<file path="config.mk">
export PLATFORM = ihp-sg13g2
export DESIGN_NAME = mv_avalon_fifo_loader
export DESIGN_NICKNAME = d
export VERILOG_FILES = /design/src/rtl/mv_loader_pkg.sv /design/src/rtl/mv_avalon_fifo_loader.sv
export SDC_FILE = /design/constraint.sdc
export NUM_CORES = 1
export LEC_CHECK = 0
export ABC_AREA = 1
export BUFFER_PORTS_ARGS = -buffer_cell sg13g2_buf_2
export CORE_ASPECT_RATIO = 0.5
export CORE_MARGIN = 20
export CORE_UTILIZATION = 35
export DETAILED_ROUTE_END_ITERATION = 8
export PLACE_DENSITY_LB_ADDON = 0.15
export SLEW_MARGIN = 20
export SYNTH_ARGS = -nofsm -noshare
export SYNTH_HDL_FRONTEND = slang
export SYNTH_SLANG_ARGS = --single-unit
export TNS_END_PERCENT = 1
</file>
<file path="constraint.sdc">
create_clock -name clk -period 3.5 [get_ports clk]
set_clock_uncertainty 0.05 [all_clocks]
set_input_delay 0.35 -clock clk [delete_from_list [all_inputs] [get_ports clk]]
set_output_delay 0.35 -clock clk [all_outputs]
set_load 0.01 [all_outputs]
</file>
<file path="src/rtl/mv_loader_pkg.sv">
// Shared types and constants for the matrix-vector FIFO loader: FSM state
// codes, matrix geometry and the word-address helper.
package mv_loader_pkg;

  localparam int ROWS   = 8;
  localparam int COLS   = 8;
  localparam int BYTE_W = 8;
  localparam int WORD_W = COLS * BYTE_W;
  localparam int ADDR_W = 32;

  typedef enum logic [3:0] {
    ST_IDLE = 4'd0,
    ST_REQ  = 4'd1,
    ST_WAIT = 4'd2,
    ST_PUSH = 4'd3,
    ST_DONE = 4'd4
  } state_t;

  // Row index ROWS selects the B vector word; lower indices select rows of A.
  function automatic logic [ADDR_W-1:0] row_addr(input logic [3:0]        row,
                                                 input logic [ADDR_W-1:0] a_base,
                                                 input logic [ADDR_W-1:0] b_addr);
    return (row == 4'(ROWS)) ? b_addr : a_base + ADDR_W'(row);
  endfunction

endpackage

</file>
<file path="src/rtl/mv_avalon_fifo_loader.sv">
// Avalon-MM read master loading an 8x8 byte matrix A and 8-byte vector B into
// the compute engine FIFOs. Optional debug taps enabled by LOADER_DBG_EN.
module mv_avalon_fifo_loader
  import mv_loader_pkg::*;
#(
  parameter logic [31:0] A_BASE = 32'd0,
  parameter logic [31:0] B_ADDR = 32'd8
) (
  input  logic               clk,
  input  logic               rst_n,
  output logic [31:0]        avm_address,
  output logic               avm_read,
  input  logic [WORD_W-1:0]  avm_readdata,
  input  logic               avm_readdatavalid,
  input  logic               avm_waitrequest,
  output logic [ROWS-1:0]    a_wren,
  output logic [WORD_W-1:0]  a_data_out,
  output logic               b_wren,
  output logic [BYTE_W-1:0]  b_data,
  input  logic [ROWS-1:0]    a_full,
  input  logic               b_full,
  output logic               done,
  output logic [3:0]         dbg_state,
  output logic [3:0]         dbg_row,
  output logic [3:0]         dbg_byte
);

  state_t            state;
  logic [3:0]        row;
  logic [3:0]        byte_idx;
  logic [WORD_W-1:0] word;
  logic              last_row;
  logic              target_full;

  assign last_row    = (row == 4'(ROWS));
  assign target_full = last_row ? b_full : a_full[row[2:0]];

  // NOTE: every register here, the word shift register included, takes <= so
  // all updates land together at the clock edge regardless of statement order.
  always_ff @(posedge clk or negedge rst_n) begin
    if (!rst_n) begin
      state       <= ST_IDLE;
      row         <= '0;
      byte_idx    <= '0;
      word        <= '0;
      avm_read    <= 1'b0;
      avm_address <= '0;
      a_wren      <= '0;
      a_data_out  <= '0;
      b_wren      <= 1'b0;
      b_data      <= '0;
      done        <= 1'b0;
    end else begin
      // NOTE: FIFO strobes default low each cycle, so a write is a single-cycle pulse.
      a_wren     <= '0;
      a_data_out <= '0;
      b_wren     <= 1'b0;
      b_data     <= '0;

      case (state)
        ST_IDLE: begin
          avm_read    <= 1'b1;
          avm_address <= row_addr(row, A_BASE, B_ADDR);
          state       <= ST_REQ;
        end

        ST_REQ: begin
          if (!avm_waitrequest) begin
            avm_read <= 1'b0;
            state    <= ST_WAIT;
          end
        end

        ST_WAIT: begin
          if (avm_readdatavalid) begin
            word     <= avm_readdata;
            byte_idx <= '0;
            state    <= ST_PUSH;
          end
        end

        ST_PUSH: begin
          // A full target stalls the push; the byte index and word stay put.
          if (!target_full) begin
            if (last_row) begin
              b_wren <= 1'b1;
              b_data <= word[WORD_W-1 -: BYTE_W];
            end else begin
              a_wren[row[2:0]]                      <= 1'b1;
              a_data_out[row[2:0]*BYTE_W +: BYTE_W] <= word[WORD_W-1 -: BYTE_W];
            end
            word <= word << BYTE_W;

            if (byte_idx == 4'(COLS-1)) begin
              byte_idx <= '0;
              row      <= row + 4'd1;
              if (last_row) begin
                state <= ST_DONE;
              end else begin
                avm_read    <= 1'b1;
                avm_address <= row_addr(row + 4'd1, A_BASE, B_ADDR);
                state       <= ST_REQ;
              end
            end else begin
              byte_idx <= byte_idx + 4'd1;
            end
          end
        end

        ST_DONE: done <= 1'b1;

        default: state <= ST_IDLE;
      endcase
    end
  end

`ifdef LOADER_DBG_EN
  assign dbg_state = state;
  assign dbg_row   = row;
  assign dbg_byte  = byte_idx;
`else
  assign dbg_state = '0;
  assign dbg_row   = '0;
  assign dbg_byte  = '0;
`endif

endmodule

</file>
* Word-level counts from Yosys, hierarchy flattened
Cells that the tools add are included.
** Word-level totals
- Flip-flop bits (word level) :: 191
- Latch bits :: 0
- RAM bits :: 0
- Bits in read-only memories :: 0
- Input bits :: 77
- Output and inout bits :: 127
- Word-level logic and storage cells :: 84
- Memories :: 0
** Operators by class
- $add $sub $neg :: 3
- Multipliers :: 0
- Div/mod/pow operators :: 0
- Magnitude comparators :: 2
- Equality and inequality tests :: 12
- Shift operators :: 2
- Multiplexer cells :: 41
- Bitwise gates (word level) :: 3
- Reduce and logical (&&, ||, !) cells :: 10
** Operators by type and width (count)
- $mux 64 :: 5
- $pmux 64 s2 :: 1
- $mux 32 :: 3
- $and 64x64->64 :: 1
- $pmux 32 s2 :: 1
- $shift 8x34->64 const A :: 1
- $shiftx 8x34->64 :: 1
- $mux 8 :: 6
- $mux 4 :: 9
- $neg 6->34 :: 1
- $pmux 4 s5 :: 1
- $mux 1 :: 10
- $ne 2x2->1 const B :: 5
- $reduce_and 5->1 :: 2
- $add 4x1->4 const B :: 2
- $eq 4x2->1 const B :: 2
- $eq 4x3->1 const B :: 2
- $eq 4x4->1 const B :: 2
- $pmux 4 s2 :: 1
- $reduce_and 3->1 :: 2
- $eq 4x1->1 const B :: 1
- $logic_not 4->1 :: 1
- $lt 3x4->1 const B :: 1
- $reduce_and 4->1 :: 1
- other kinds (9) :: 11

* Longest topological paths before layout
Gate-level depths: netlist of run 1.
- Depth after elaboration :: 7
- Depth in mapped cells :: 15
- Gate-level depth less buffers :: 11

* Worst setup path before layout of run 1
No wires, ideal clock.
- Path type :: input to register
- Start :: input port a_full[7]
- End :: register word[33]
- Library setup time :: 0.123 ns
- Data arrival time :: 1.237 ns
- Required time :: 3.327 ns
- Setup slack :: 2.090 ns
- Stages on the path :: 12
- Path buffers :: 4
- Cell sequence :: nor2b_1 -> nor3_1 -> nand2_1 -> nand3_1 -> and2_1 -> buf_8 -> nand2_2 -> nand2_2 -> buf_8 -> buf_16 -> buf_8 -> a21oi_2
** Between the ends
- Cells in the longest elaborated chain, start to end :: 5
** RTL lines
- start, declared :: RTL line mv_avalon_fifo_loader.sv:20 : input logic [ROWS-1:0] a_full,
- $bmux 1 s3 :: RTL line mv_avalon_fifo_loader.sv:36 : assign target_full = last_row ? b_full : a_full[row[2:0]];
- $mux 1 (not written as such) :: RTL line mv_avalon_fifo_loader.sv:36
- $mux 1 :: RTL line mv_avalon_fifo_loader.sv:36
- $ne 2x2->1 (no source line)
- $reduce_and 3->1 (no source line)
- end signal, assigned :: RTL line mv_avalon_fifo_loader.sv:76 : word <= avm_readdata;
- end signal, assigned :: RTL line mv_avalon_fifo_loader.sv:92 : word <= word << BYTE_W;
- end, declared :: RTL line mv_avalon_fifo_loader.sv:31 : logic [WORD_W-1:0] word;
No other way between the ends. The select of a mux whose other input is x is not followed.
A chain may end at the register's enable or synchronous reset.

* Worst setup path in the final report of run 1
- Start :: register row[1]
- End :: register word[41]
** Between the ends
- Cells in the longest elaborated chain, start to end :: 5
- Elaborated cells on any way between the ends :: 6
- Those cells by class :: eq/ne (2); mux (3); reduce/logical (1)
** RTL lines
- start, declared :: RTL line mv_avalon_fifo_loader.sv:29 : logic [3:0] row;
- start signal, assigned :: RTL line mv_avalon_fifo_loader.sv:96 : row <= row + 4'd1;
- $bmux 1 s3 :: RTL line mv_avalon_fifo_loader.sv:36
- $mux 1 (not written as such) :: RTL line mv_avalon_fifo_loader.sv:36
- $mux 1 * :: RTL line mv_avalon_fifo_loader.sv:36
- $ne 2x2->1 (no source line) *
- $reduce_and 3->1 (no source line) *
Mark *: on every way between the ends. The rest lies on a longest branch, timed or not. The select of a mux whose other input is x is not followed.

==> results.cfg, run 1 <==
[floorplan]
die_area_um2 = 55250
core_area_um2 = 36070
num_rows = 35
die_boundary_height_um = 176.5
die_width_um = 313.0
taps = 0
io-pin-count = 204
initial_utilization_pct = 36.16

[logic_synthesis]
synthesis.yosys.warnings = 1
post_synth_num_cell_types = 30
synth.yosys.seq_area_share_pct = 60.84
ys_top_cells_by_area = sg13g2_dfrbpq_1 61%, sg13g2_nor2_1 5.7%, sg13g2_o21ai_1 5.1%
synth_seq_cells = 162
synth.cell_area_um2 = 13040
avgSynthCellArea_um2 = 18.02
post-synth-top-area-cell = sg13g2_dfrbpq_1
synth_simple_gate_area_share_pct = 17.35
dominant_combinational_cell_family_by_area_after_synthesis = simple AND/OR/NAND/NOR gates
post_synth_mux_area_share_pct = 0.1391
synth.most_common_cell = sg13g2_dfrbpq_1
synth_flop_cell = sg13g2_dfrbpq_1
synth-xor-area-share_pct = 0.6677
synth-compound-area-share_pct = 11.35
synth_top_cell_area_share_pct = 60.84
synth_top_cells_by_count = 162 x sg13g2_dfrbpq_1, 102 x sg13g2_nor2_1, 74 x sg13g2_o21ai_1
synthesis.instances = 724

[timing]
rsz0062_at_grt = no
max_freq_mhz = 452.7
period_share_pct = 63.12
slew-limit-headroom_pct = 87.48
final-hold-violation-count = 0
report.final.slew_viol_count = 0
worst-slew-pin-transition_ns = 0.3139
max_fanout_violation_count = 1
setup_viol_count_final = 0
fin_crit_ns = 2.209
finalSetupTns_ns = 0

[global_route]
antenna_violations_before_repair = 0
number_of_global_route_vias_before_repair = 5720
grt_overflow_total = 0
grt_first_pass_wirelength_mm = 41.23
grt_max_degree = 17
grt_usage_pct = 6.480

[cells_and_area]
drive_gt1_share_pct = 28.94
design.final.nets = 1055
fin_util_pct = 44.34
syn_to_final_growth_pct = 22.62
diodes = 0
num-fill-cells = 2220

[power_and_ir_drop]
pwr-share-clk_pct = 43.4
cellLeakagePower_uw = 1.340
areal_power_density_over_the_cells_nw_per_um2 = 283.4
pwr-share-comb_pct = 2.0
p_switching_uw = 668.3
power_switching_share_pct = 14.74
sequentialPowerShare_pct = 54.6
maximum_vdd_drop_uv = 4022
power.internal_uw = 3863

[clock_tree]
cts.repair.resized = 0
cts_sinks = 162
cts_max_level = 5
clk_latency_ns = 0.36
post_cts_repair_timing_setup_buffer_count = 0
clock_tree_from_tritoncts = built
cts_hold_repair.buffers = 0
cts_buffers = 49
clockBufferDepth = 3
root_buffer = sg13g2_buf_8
cts.reportedPaths.clkPinSlew_ns = 0.03

[critical_path]
cpMaxStageDelayCell = sg13g2_dfrbpq_1
worst-setup-path-type = flip-flop to flip-flop
path_common_cell = sg13g2_buf_1
critical_path_cell_by_cell = nand2_1, buf_1, nor2b_1, nor3_1, nand2_1, nand3_1, and2_1, nand2_2, nand2_2, buf_1, buf_1, buf_1, nor2_1, a21oi_2
crit_path_max_fanout = 8
max_stage_delay_ns = 0.25
setup.worst_path.start_class = flip-flop
crit_arrival_ns = 2.40
worstSetupEndpointType = flip-flop
cp_top_family = simple AND/OR/NAND/NOR gates
path_buf_inv = 4
critPathRequiredTime_ns = 3.69

[route]
antenna_violating_nets_post_route = 0
route.detailed.wl_per_inst_um = 27.89
total_vias_in_the_final_route = 5225
route.detailed.vias_per_inst = 5.343
drt_iter0_markers = 154
route.detailed.drc = 0
wirelength_mm = 27.28
detailedRoute.firstPassIterationCount = 4

[run]
max_cap_viols = 0

[run_status]
violations = fanout limit
run_status = finished, violations left

[placement]
dpl.hpwl_mm = 21.45
buffer_ports.inserted = 163
globalplace.congestion = 0.5101

[hold_path]
hold_class = primary input to flip-flop
==> final timing paths <==
| check | startpoint | endpoint | slack, ns | cells past startpoint |
|---|---|---|---|---|
| max | row[1] | word[41] | 1.29 | 14 |
| min | b_full | b_wren | 0.10 | 2 |
| max reg2reg | row[1] | word[41] | 1.29 | 14 |
| max in group asynchronous | rst_n | a_data_out[50] | 2.26 | 5 |
| min in group asynchronous | rst_n | word[6] | 0.20 | 1 |
| min reg2reg | byte_idx[3] | byte_idx[3] | 0.22 | 2 |
==> power by group through the flow <==
stage          clock (uW)  sequential, uW  combinational, uW
6_report             1970            2470               91.3
5_1_grt              2090            2470                103
4_1_cts              2000            2470               91.2
3_5_place_dp            0            2490               90.8
3_3_place_gp            0            2490               90.5
2_1_floorplan           0            2490               35.5
==> metal layers <==
metal / track usage [%] / routed length [um] / share of wire, %
Metal2: 16.83 / 15900 / 58
Metal3: 9.888 / 11170 / 41
Metal4: 0 / 214 / 0.78
Metal5: 0 / 0 / 0
==> area by class of cell <==
cell class              instances  area, um2  share of cell area [%]
tie cells                      40      290.3                   1.815
inverters                      61      350.2                   2.189
multi-input cells             422       3848                   24.06
clock buffers                  49       1504                   9.404
repair buffers                242       2054                   12.84
clock inverters                 2      10.89                 0.06807
flip-flops and latches        162       7936                   49.62
==> through the flow <==
step	total power (uW)	instances	area (um2)	worst slack, ns	hold WS [ns]
2_1_floorplan	2530	763	13330	2.090	0.1963
3_3_place_gp	2584	927	14480	1.371	0.2072
3_5_place_dp	2584	927	14480	1.283	0.2078
4_1_cts	4563	978	15990	1.233	0.08756
5_1_grt	4660	978	15990	0.9729	0.08782
6_report	4532	978	15990	1.291	0.1036
==> registers in the layout, indices dropped and copies added, names as in the netlist <==
name         count
avm_address      4
state            3
a_wren           8
done             1
b_wren           1
row              4
word            64
b_data           8
avm_read         1
a_data_out      64
byte_idx         4
==> worst register-to-register path, stage by stage (launching register included) <==
cell and delay, ns:
sg13g2_dfrbpq_1 0.25, sg13g2_nand2_1 0.07, sg13g2_buf_1 0.17, sg13g2_nor2b_1 0.07, sg13g2_nor3_1 0.11, sg13g2_nand2_1 0.12, sg13g2_nand3_1 0.07, sg13g2_and2_1 0.16
sg13g2_nand2_2 0.12, sg13g2_nand2_2 0.13, sg13g2_buf_1 0.18, sg13g2_buf_1 0.21, sg13g2_buf_1 0.23, sg13g2_nor2_1 0.08, sg13g2_a21oi_2 0.06
==> cell families after synthesis <==
logic type,count (synthesis)
buffers and inverters,139
AND/OR/NAND/NOR,276
flip-flops,162
other,1
AO/OA/AOI/OAI,139
XOR/XNOR,6
multiplexers,1
==> cells in the final DEF, fill, tap and decap left out <==
cell and instances:
sg13g2_buf_2 164, sg13g2_dfrbpq_1 162, sg13g2_nor2_1 102, sg13g2_buf_1 78, sg13g2_o21ai_1 74, sg13g2_nand2_1 67, sg13g2_inv_1 59, sg13g2_a21oi_2 40
sg13g2_tielo 40, sg13g2_buf_8 33, sg13g2_nor3_1 28, sg13g2_nand2b_1 26, sg13g2_a21oi_1 24, sg13g2_nor2_2 21, sg13g2_buf_16 16, sg13g2_nand3_1 10
sg13g2_nor2b_1 6, sg13g2_xnor2_1 5, sg13g2_nand4_1 5, sg13g2_nand2_2 4, sg13g2_inv_4 3, sg13g2_and2_1 3, sg13g2_or2_1 2, sg13g2_nor3_2 1
sg13g2_inv_2 1, sg13g2_a22oi_1 1, sg13g2_nand3b_1 1, sg13g2_mux2_1 1, sg13g2_xor2_1 1
Power figures use the tool's default switching activity.
==> run 2, diff against run 1 <==
- clock period: 3.5 -> 2.2 ns (I/O delays scaled with it)
==> run 2 against run 1 <==
The run still ends with fanout limit unresolved. Clock power is 59% higher. First-iteration DRC count shrank 5.2%. Global-route usage unchanged. Final cell count rose by 1.9%. Worst setup slack worse by 0.93 ns. Highest routed layer unchanged.
==> results.cfg, run 2 (synthesis results as in run 1) <==
[run_status]
run_status = finished, violations left
violations = fanout limit

[placement]
globalplace.congestion = 0.5081
dpl.hpwl_mm = 21.31
buffer_ports.inserted = 163

[floorplan]
io-pin-count = 204
initial_utilization_pct = 36.16
die_area_um2 = 55250
taps = 0
num_rows = 35
core_area_um2 = 36070
die_width_um = 313.0
die_boundary_height_um = 176.5

[route]
antenna_violating_nets_post_route = 0
route.detailed.vias_per_inst = 5.231
route.detailed.drc = 0
dr_wl_metal4_um = 80
detailedRoute.firstPassIterationCount = 4
total_vias_in_the_final_route = 5215
drt_iter0_markers = 146
route.metal3.wl_mm = 10.73
route.detailed.wl_per_inst_um = 27.27
wirelength_mm = 27.19
drt-metal2-wl_mm = 16.38

[clock_tree]
post_cts_repair_timing_setup_buffer_count = 0
cts_sinks = 162
clockBufferDepth = 3
cts.reportedPaths.clkPinSlew_ns = 0.03
cts_max_level = 5
clock_tree_from_tritoncts = built
clk_latency_ns = 0.37
root_buffer = sg13g2_buf_8
cts_buffers = 49

[cells_and_area]
diodes = 0
drive_gt1_share_pct = 28.79
design.final.nets = 1074
layout_common_cells = 167 x sg13g2_buf_2, 162 x sg13g2_dfrbpq_1, 102 x sg13g2_nor2_1, 84 x sg13g2_buf_1, 74 x sg13g2_o21ai_1
biggestRegsByFlops = a_data_out (64), word (64)
final_common_cell = sg13g2_buf_2
syn_to_final_growth_pct = 24.47

[power_and_ir_drop]
cellLeakagePower_uw = 1.331
areal_power_density_over_the_cells_nw_per_um2 = 445.0
maximum_vdd_drop_uv = 4309

[timing]
period_share_pct = 83.60
slew-limit-headroom_pct = 86.65
max_fanout_violation_count = 1
final-hold-violation-count = 0
fin_hold_ws_ns = 0.03037
max_freq_mhz = 543.7
report.final.slew_viol_count = 0
worst-slew-pin-transition_ns = 0.3348
setup_viol_count_final = 0
fin_crit_ns = 1.839
rsz0062_at_grt = no
finalSetupTns_ns = 0

[global_route]
grt_overflow_total = 0
grt_max_degree = 17
antenna_violations_before_repair = 0
grt_usage_pct = 6.480
number_of_global_route_vias_before_repair = 5783
grt_first_pass_wirelength_mm = 41.44

[critical_path]
worst-setup-path-type = flip-flop to flip-flop
critPathRequiredTime_ns = 2.39
crit_path_max_fanout = 8
crit_arrival_ns = 2.03
slack_of_the_worst_reg_to_reg_path_ns = 0.36
setup.worst_path.start_class = flip-flop
worstSetupEndpointType = flip-flop

[hold_path]
hold_class = primary input to asynchronous set/reset pin

[run]
max_cap_viols = 0
[run 2: final cells by class]
class | count | area, um2
fill | 2194 | 19840
sequential | 162 | 7936
multi-input combinational | 422 | 3848
timing repair buffer | 261 | 2295
clock buffer | 49 | 1504
inverter | 61 | 350.2
tie | 40 | 290.3
clock inverter | 2 | 10.89
[run 2: per-stage QoR]
step | cell area, um2 | utilization (%) | setup WS [ns] | power (uW) | std cells
after floorplan | 13330 | - | 0.8240 | 4025 | 763
after global placement | 14570 | 40.40 | 0.4113 | 4113 | 937
after detailed placement | 14570 | 40.40 | 0.3527 | 4114 | 937
after CTS | 16240 | 45.01 | 0.3079 | 7274 | 997
after global routing | 16240 | 45.01 | 0.1566 | 7425 | 997
final | 16240 | 45.01 | 0.3607 | 7225 | 997
[run 2: routing by layer]
metal   track usage (%)  share of wire (%)  up-vias
Metal1                -                  -     2917
Metal2            17.26                 60     2278
Metal3            9.559                 39       20
Metal4                0               0.29        0
Metal5                0                  0        -
[run 2: critical path, stage by stage, from the launching register on]
cell	delay, ns
sg13g2_dfrbpq_1	0.24
sg13g2_inv_4	0.06
sg13g2_nand2_1	0.09
sg13g2_nor2b_1	0.05
sg13g2_nor3_1	0.10
sg13g2_nand2_1	0.12
sg13g2_nand3_1	0.07
sg13g2_and2_1	0.16
sg13g2_nand2_2	0.11
sg13g2_nand2_2	0.11
sg13g2_buf_2	0.16
sg13g2_buf_1	0.17
sg13g2_buf_1	0.13
sg13g2_a21oi_1	0.07
[run 2: report_power, final]
part	total [uW]	switching [uW]	internal, uW
Combinational	158	91.4	66.9
Sequential	3930	0	3930
Clock	3130	976	2160
Total	7230	1070	6160
[run 2: timing repair]
action / 4_1_cts / 5_1_grt
endpoints found under the hold margin: 9 / 0
gates resized for setup: 0 / 0
hold buffers: 9 / 0
[run 2: final timing paths]
path                            cells past startpoint            end             start
worst min register to register                      2    byte_idx[3]       byte_idx[3]
min in group clk                                    3       word[15]  avm_readdata[15]
worst max register to register                     13       word[18]            row[0]
worst max-delay path                               13       word[18]            row[0]
worst min-delay path                                1        word[6]             rst_n
max in group asynchronous                           4  a_data_out[2]             rst_n
==> run 3, diff against run 2 <==
- clock period: 2.2 -> 1.54 ns (I/O delays scaled with it)
==> run 3 against run 2 <==
The run still ends with fanout limit unresolved. Worst setup slack worse by 0.24 ns. Die area unchanged. Combinational power rose by 95%. Sequential power rose by 43%. Final cell count increased by 7.6%. Global-route usage is 0.12 points higher. Critical path type unchanged. Critical endpoint is now word[10]. Largest cell class unchanged.
==> results.cfg, run 3 (synthesis results as in run 1) <==
[route]
route.detailed.vias_per_inst = 5.170
total_vias_in_the_final_route = 5547
antenna_violating_nets_post_route = 0
drt_iter0_markers = 145
route.detailed.wl_per_inst_um = 25.84
wirelength_mm = 27.72
detailedRoute.firstPassIterationCount = 4
route.detailed.drc = 0

[critical_path]
path_common_cell = sg13g2_nand2_1
max_stage_delay_ns = 0.22
critical_path_cell_by_cell = inv_4, nand2_1, nor2b_1, nor3_1, nand2_1, nand3_1, and2_1, nand2_2, nand2_2, buf_8, buf_4, buf_4, nand2_1, o21ai_1
worstSetupEndpointType = flip-flop
critPathRequiredTime_ns = 1.72
cpMaxStageDelayCell = sg13g2_dfrbpq_2
cp_top_family = simple AND/OR/NAND/NOR gates
path_buf_inv = 4
crit_arrival_ns = 1.60
setup.worst_path.start_class = flip-flop
worst-setup-path-type = flip-flop to flip-flop
crit_path_max_fanout = 8

[clock_tree]
clk_latency_ns = 0.36
cts.reportedPaths.clkPinSlew_ns = 0.03
clockBufferDepth = 3
cts_buffers = 49
cts_sinks = 162
cts_max_level = 5
root_buffer = sg13g2_buf_8
clock_tree_from_tritoncts = built

[floorplan]
io-pin-count = 204
die_area_um2 = 55250
initial_utilization_pct = 36.16
num_rows = 35
die_width_um = 313.0
die_boundary_height_um = 176.5
core_area_um2 = 36070
taps = 0

[timing]
final-hold-violation-count = 0
max_fanout_violation_count = 1
period_share_pct = 92.30
max_freq_mhz = 703.5
finalSetupTns_ns = 0
slew-limit-headroom_pct = 89.57
rsz0062_at_grt = yes
setup_viol_count_final = 0
worst-slew-pin-transition_ns = 0.2615
fin_crit_ns = 1.421
report.final.slew_viol_count = 0

[global_route]
grt_overflow_total = 0
grt_usage_pct = 6.597
grt_first_pass_wirelength_mm = 42.40
number_of_global_route_vias_before_repair = 6000
antenna_violations_before_repair = 0
grt_max_degree = 17

[cells_and_area]
diodes = 0
design.final.nets = 1150
layout_common_cells = 183 x sg13g2_buf_2, 160 x sg13g2_dfrbpq_1, 102 x sg13g2_nor2_1, 76 x sg13g2_buf_1, 74 x sg13g2_o21ai_1
finalNonFillerCells = 1073
syn_to_final_growth_pct = 34.18
final_common_cell = sg13g2_buf_2
biggestRegsByFlops = a_data_out (64), word (64)
drive_gt1_share_pct = 30.20

[placement]
buffer_ports.inserted = 163
dpl.hpwl_mm = 21.53
globalplace.congestion = 0.5106
number_of_cells_after_detailed_placement = 964

[run]
max_cap_viols = 0

[run_status]
violations = fanout limit
run_status = finished, violations left

[power_and_ir_drop]
maximum_vdd_drop_uv = 13730
areal_power_density_over_the_cells_nw_per_um2 = 593.3
cellLeakagePower_uw = 1.289

[hold_path]
hold_class = primary input to flip-flop
[run 3: final timing paths]
path | startpoint | to | slack, ns | depth (start not counted)
max | row[0] | word[10] | 0.12 | 14
max in group asynchronous | rst_n | word[57] | 0.89 | 4
min | avm_readdata[27] | word[27] | 0.02 | 3
min in group asynchronous | rst_n | row[3] | 0.11 | 2
max reg2reg | row[0] | word[10] | 0.12 | 14
min reg2reg | byte_idx[3] | byte_idx[3] | 0.22 | 2
[run 3: metrics by stage]
step	util (%)	hold WS, ns	cell area (um2)	setup WS [ns]	total power, uW
floorplan	-	0.1684	13330	0.1640	5751
global placement	41.37	0.2141	14920	0.08359	5881
detailed placement	41.39	0.2157	14930	-0.1525	5882
CTS	48.24	0.004509	17400	0.01839	10450
global route	48.52	0.004976	17500	-0.006601	10670
finish	48.52	0.01559	17500	0.1186	10380
[run 3: report_power, final]
| group | switching, uW | internal [uW] |
|---|---|---|
| registers | 0 | 5620 |
| logic | 142 | 166 |
| clock network | 1370 | 3080 |
| total | 1520 | 8870 |
[run 3: area by class of cell]
cell class | count | area, um2
Fill cell | 2067 | 18570
Clock inverter | 2 | 10.89
Clock buffer | 49 | 1504
Tie cell | 40 | 290.3
Sequential cell | 162 | 7940
Timing Repair Buffer | 337 | 3558
Inverter | 61 | 350.2
Multi-Input combinational cell | 422 | 3848
[run 3: per-layer routing]
metal	global-route usage [%]	vias to the layer above	wire length (um)
Metal3	9.943	40	10830
Metal1	-	3067	-
Metal2	17.30	2440	16680
Metal4	0	0	215
Metal5	0	-	0
[run 3: tightest hold or removal path: stages]
cell,delay [ns]
sg13g2_buf_2,0.05
sg13g2_o21ai_1,0.08
sg13g2_a21oi_2,0.07
[run 3: timing repair]
action	CTS	global route
setup endpoints to repair	25	45
gates resized for setup	9	17
hold buffers	57	1
endpoints found under the hold margin	57	1
setup buffers	0	0
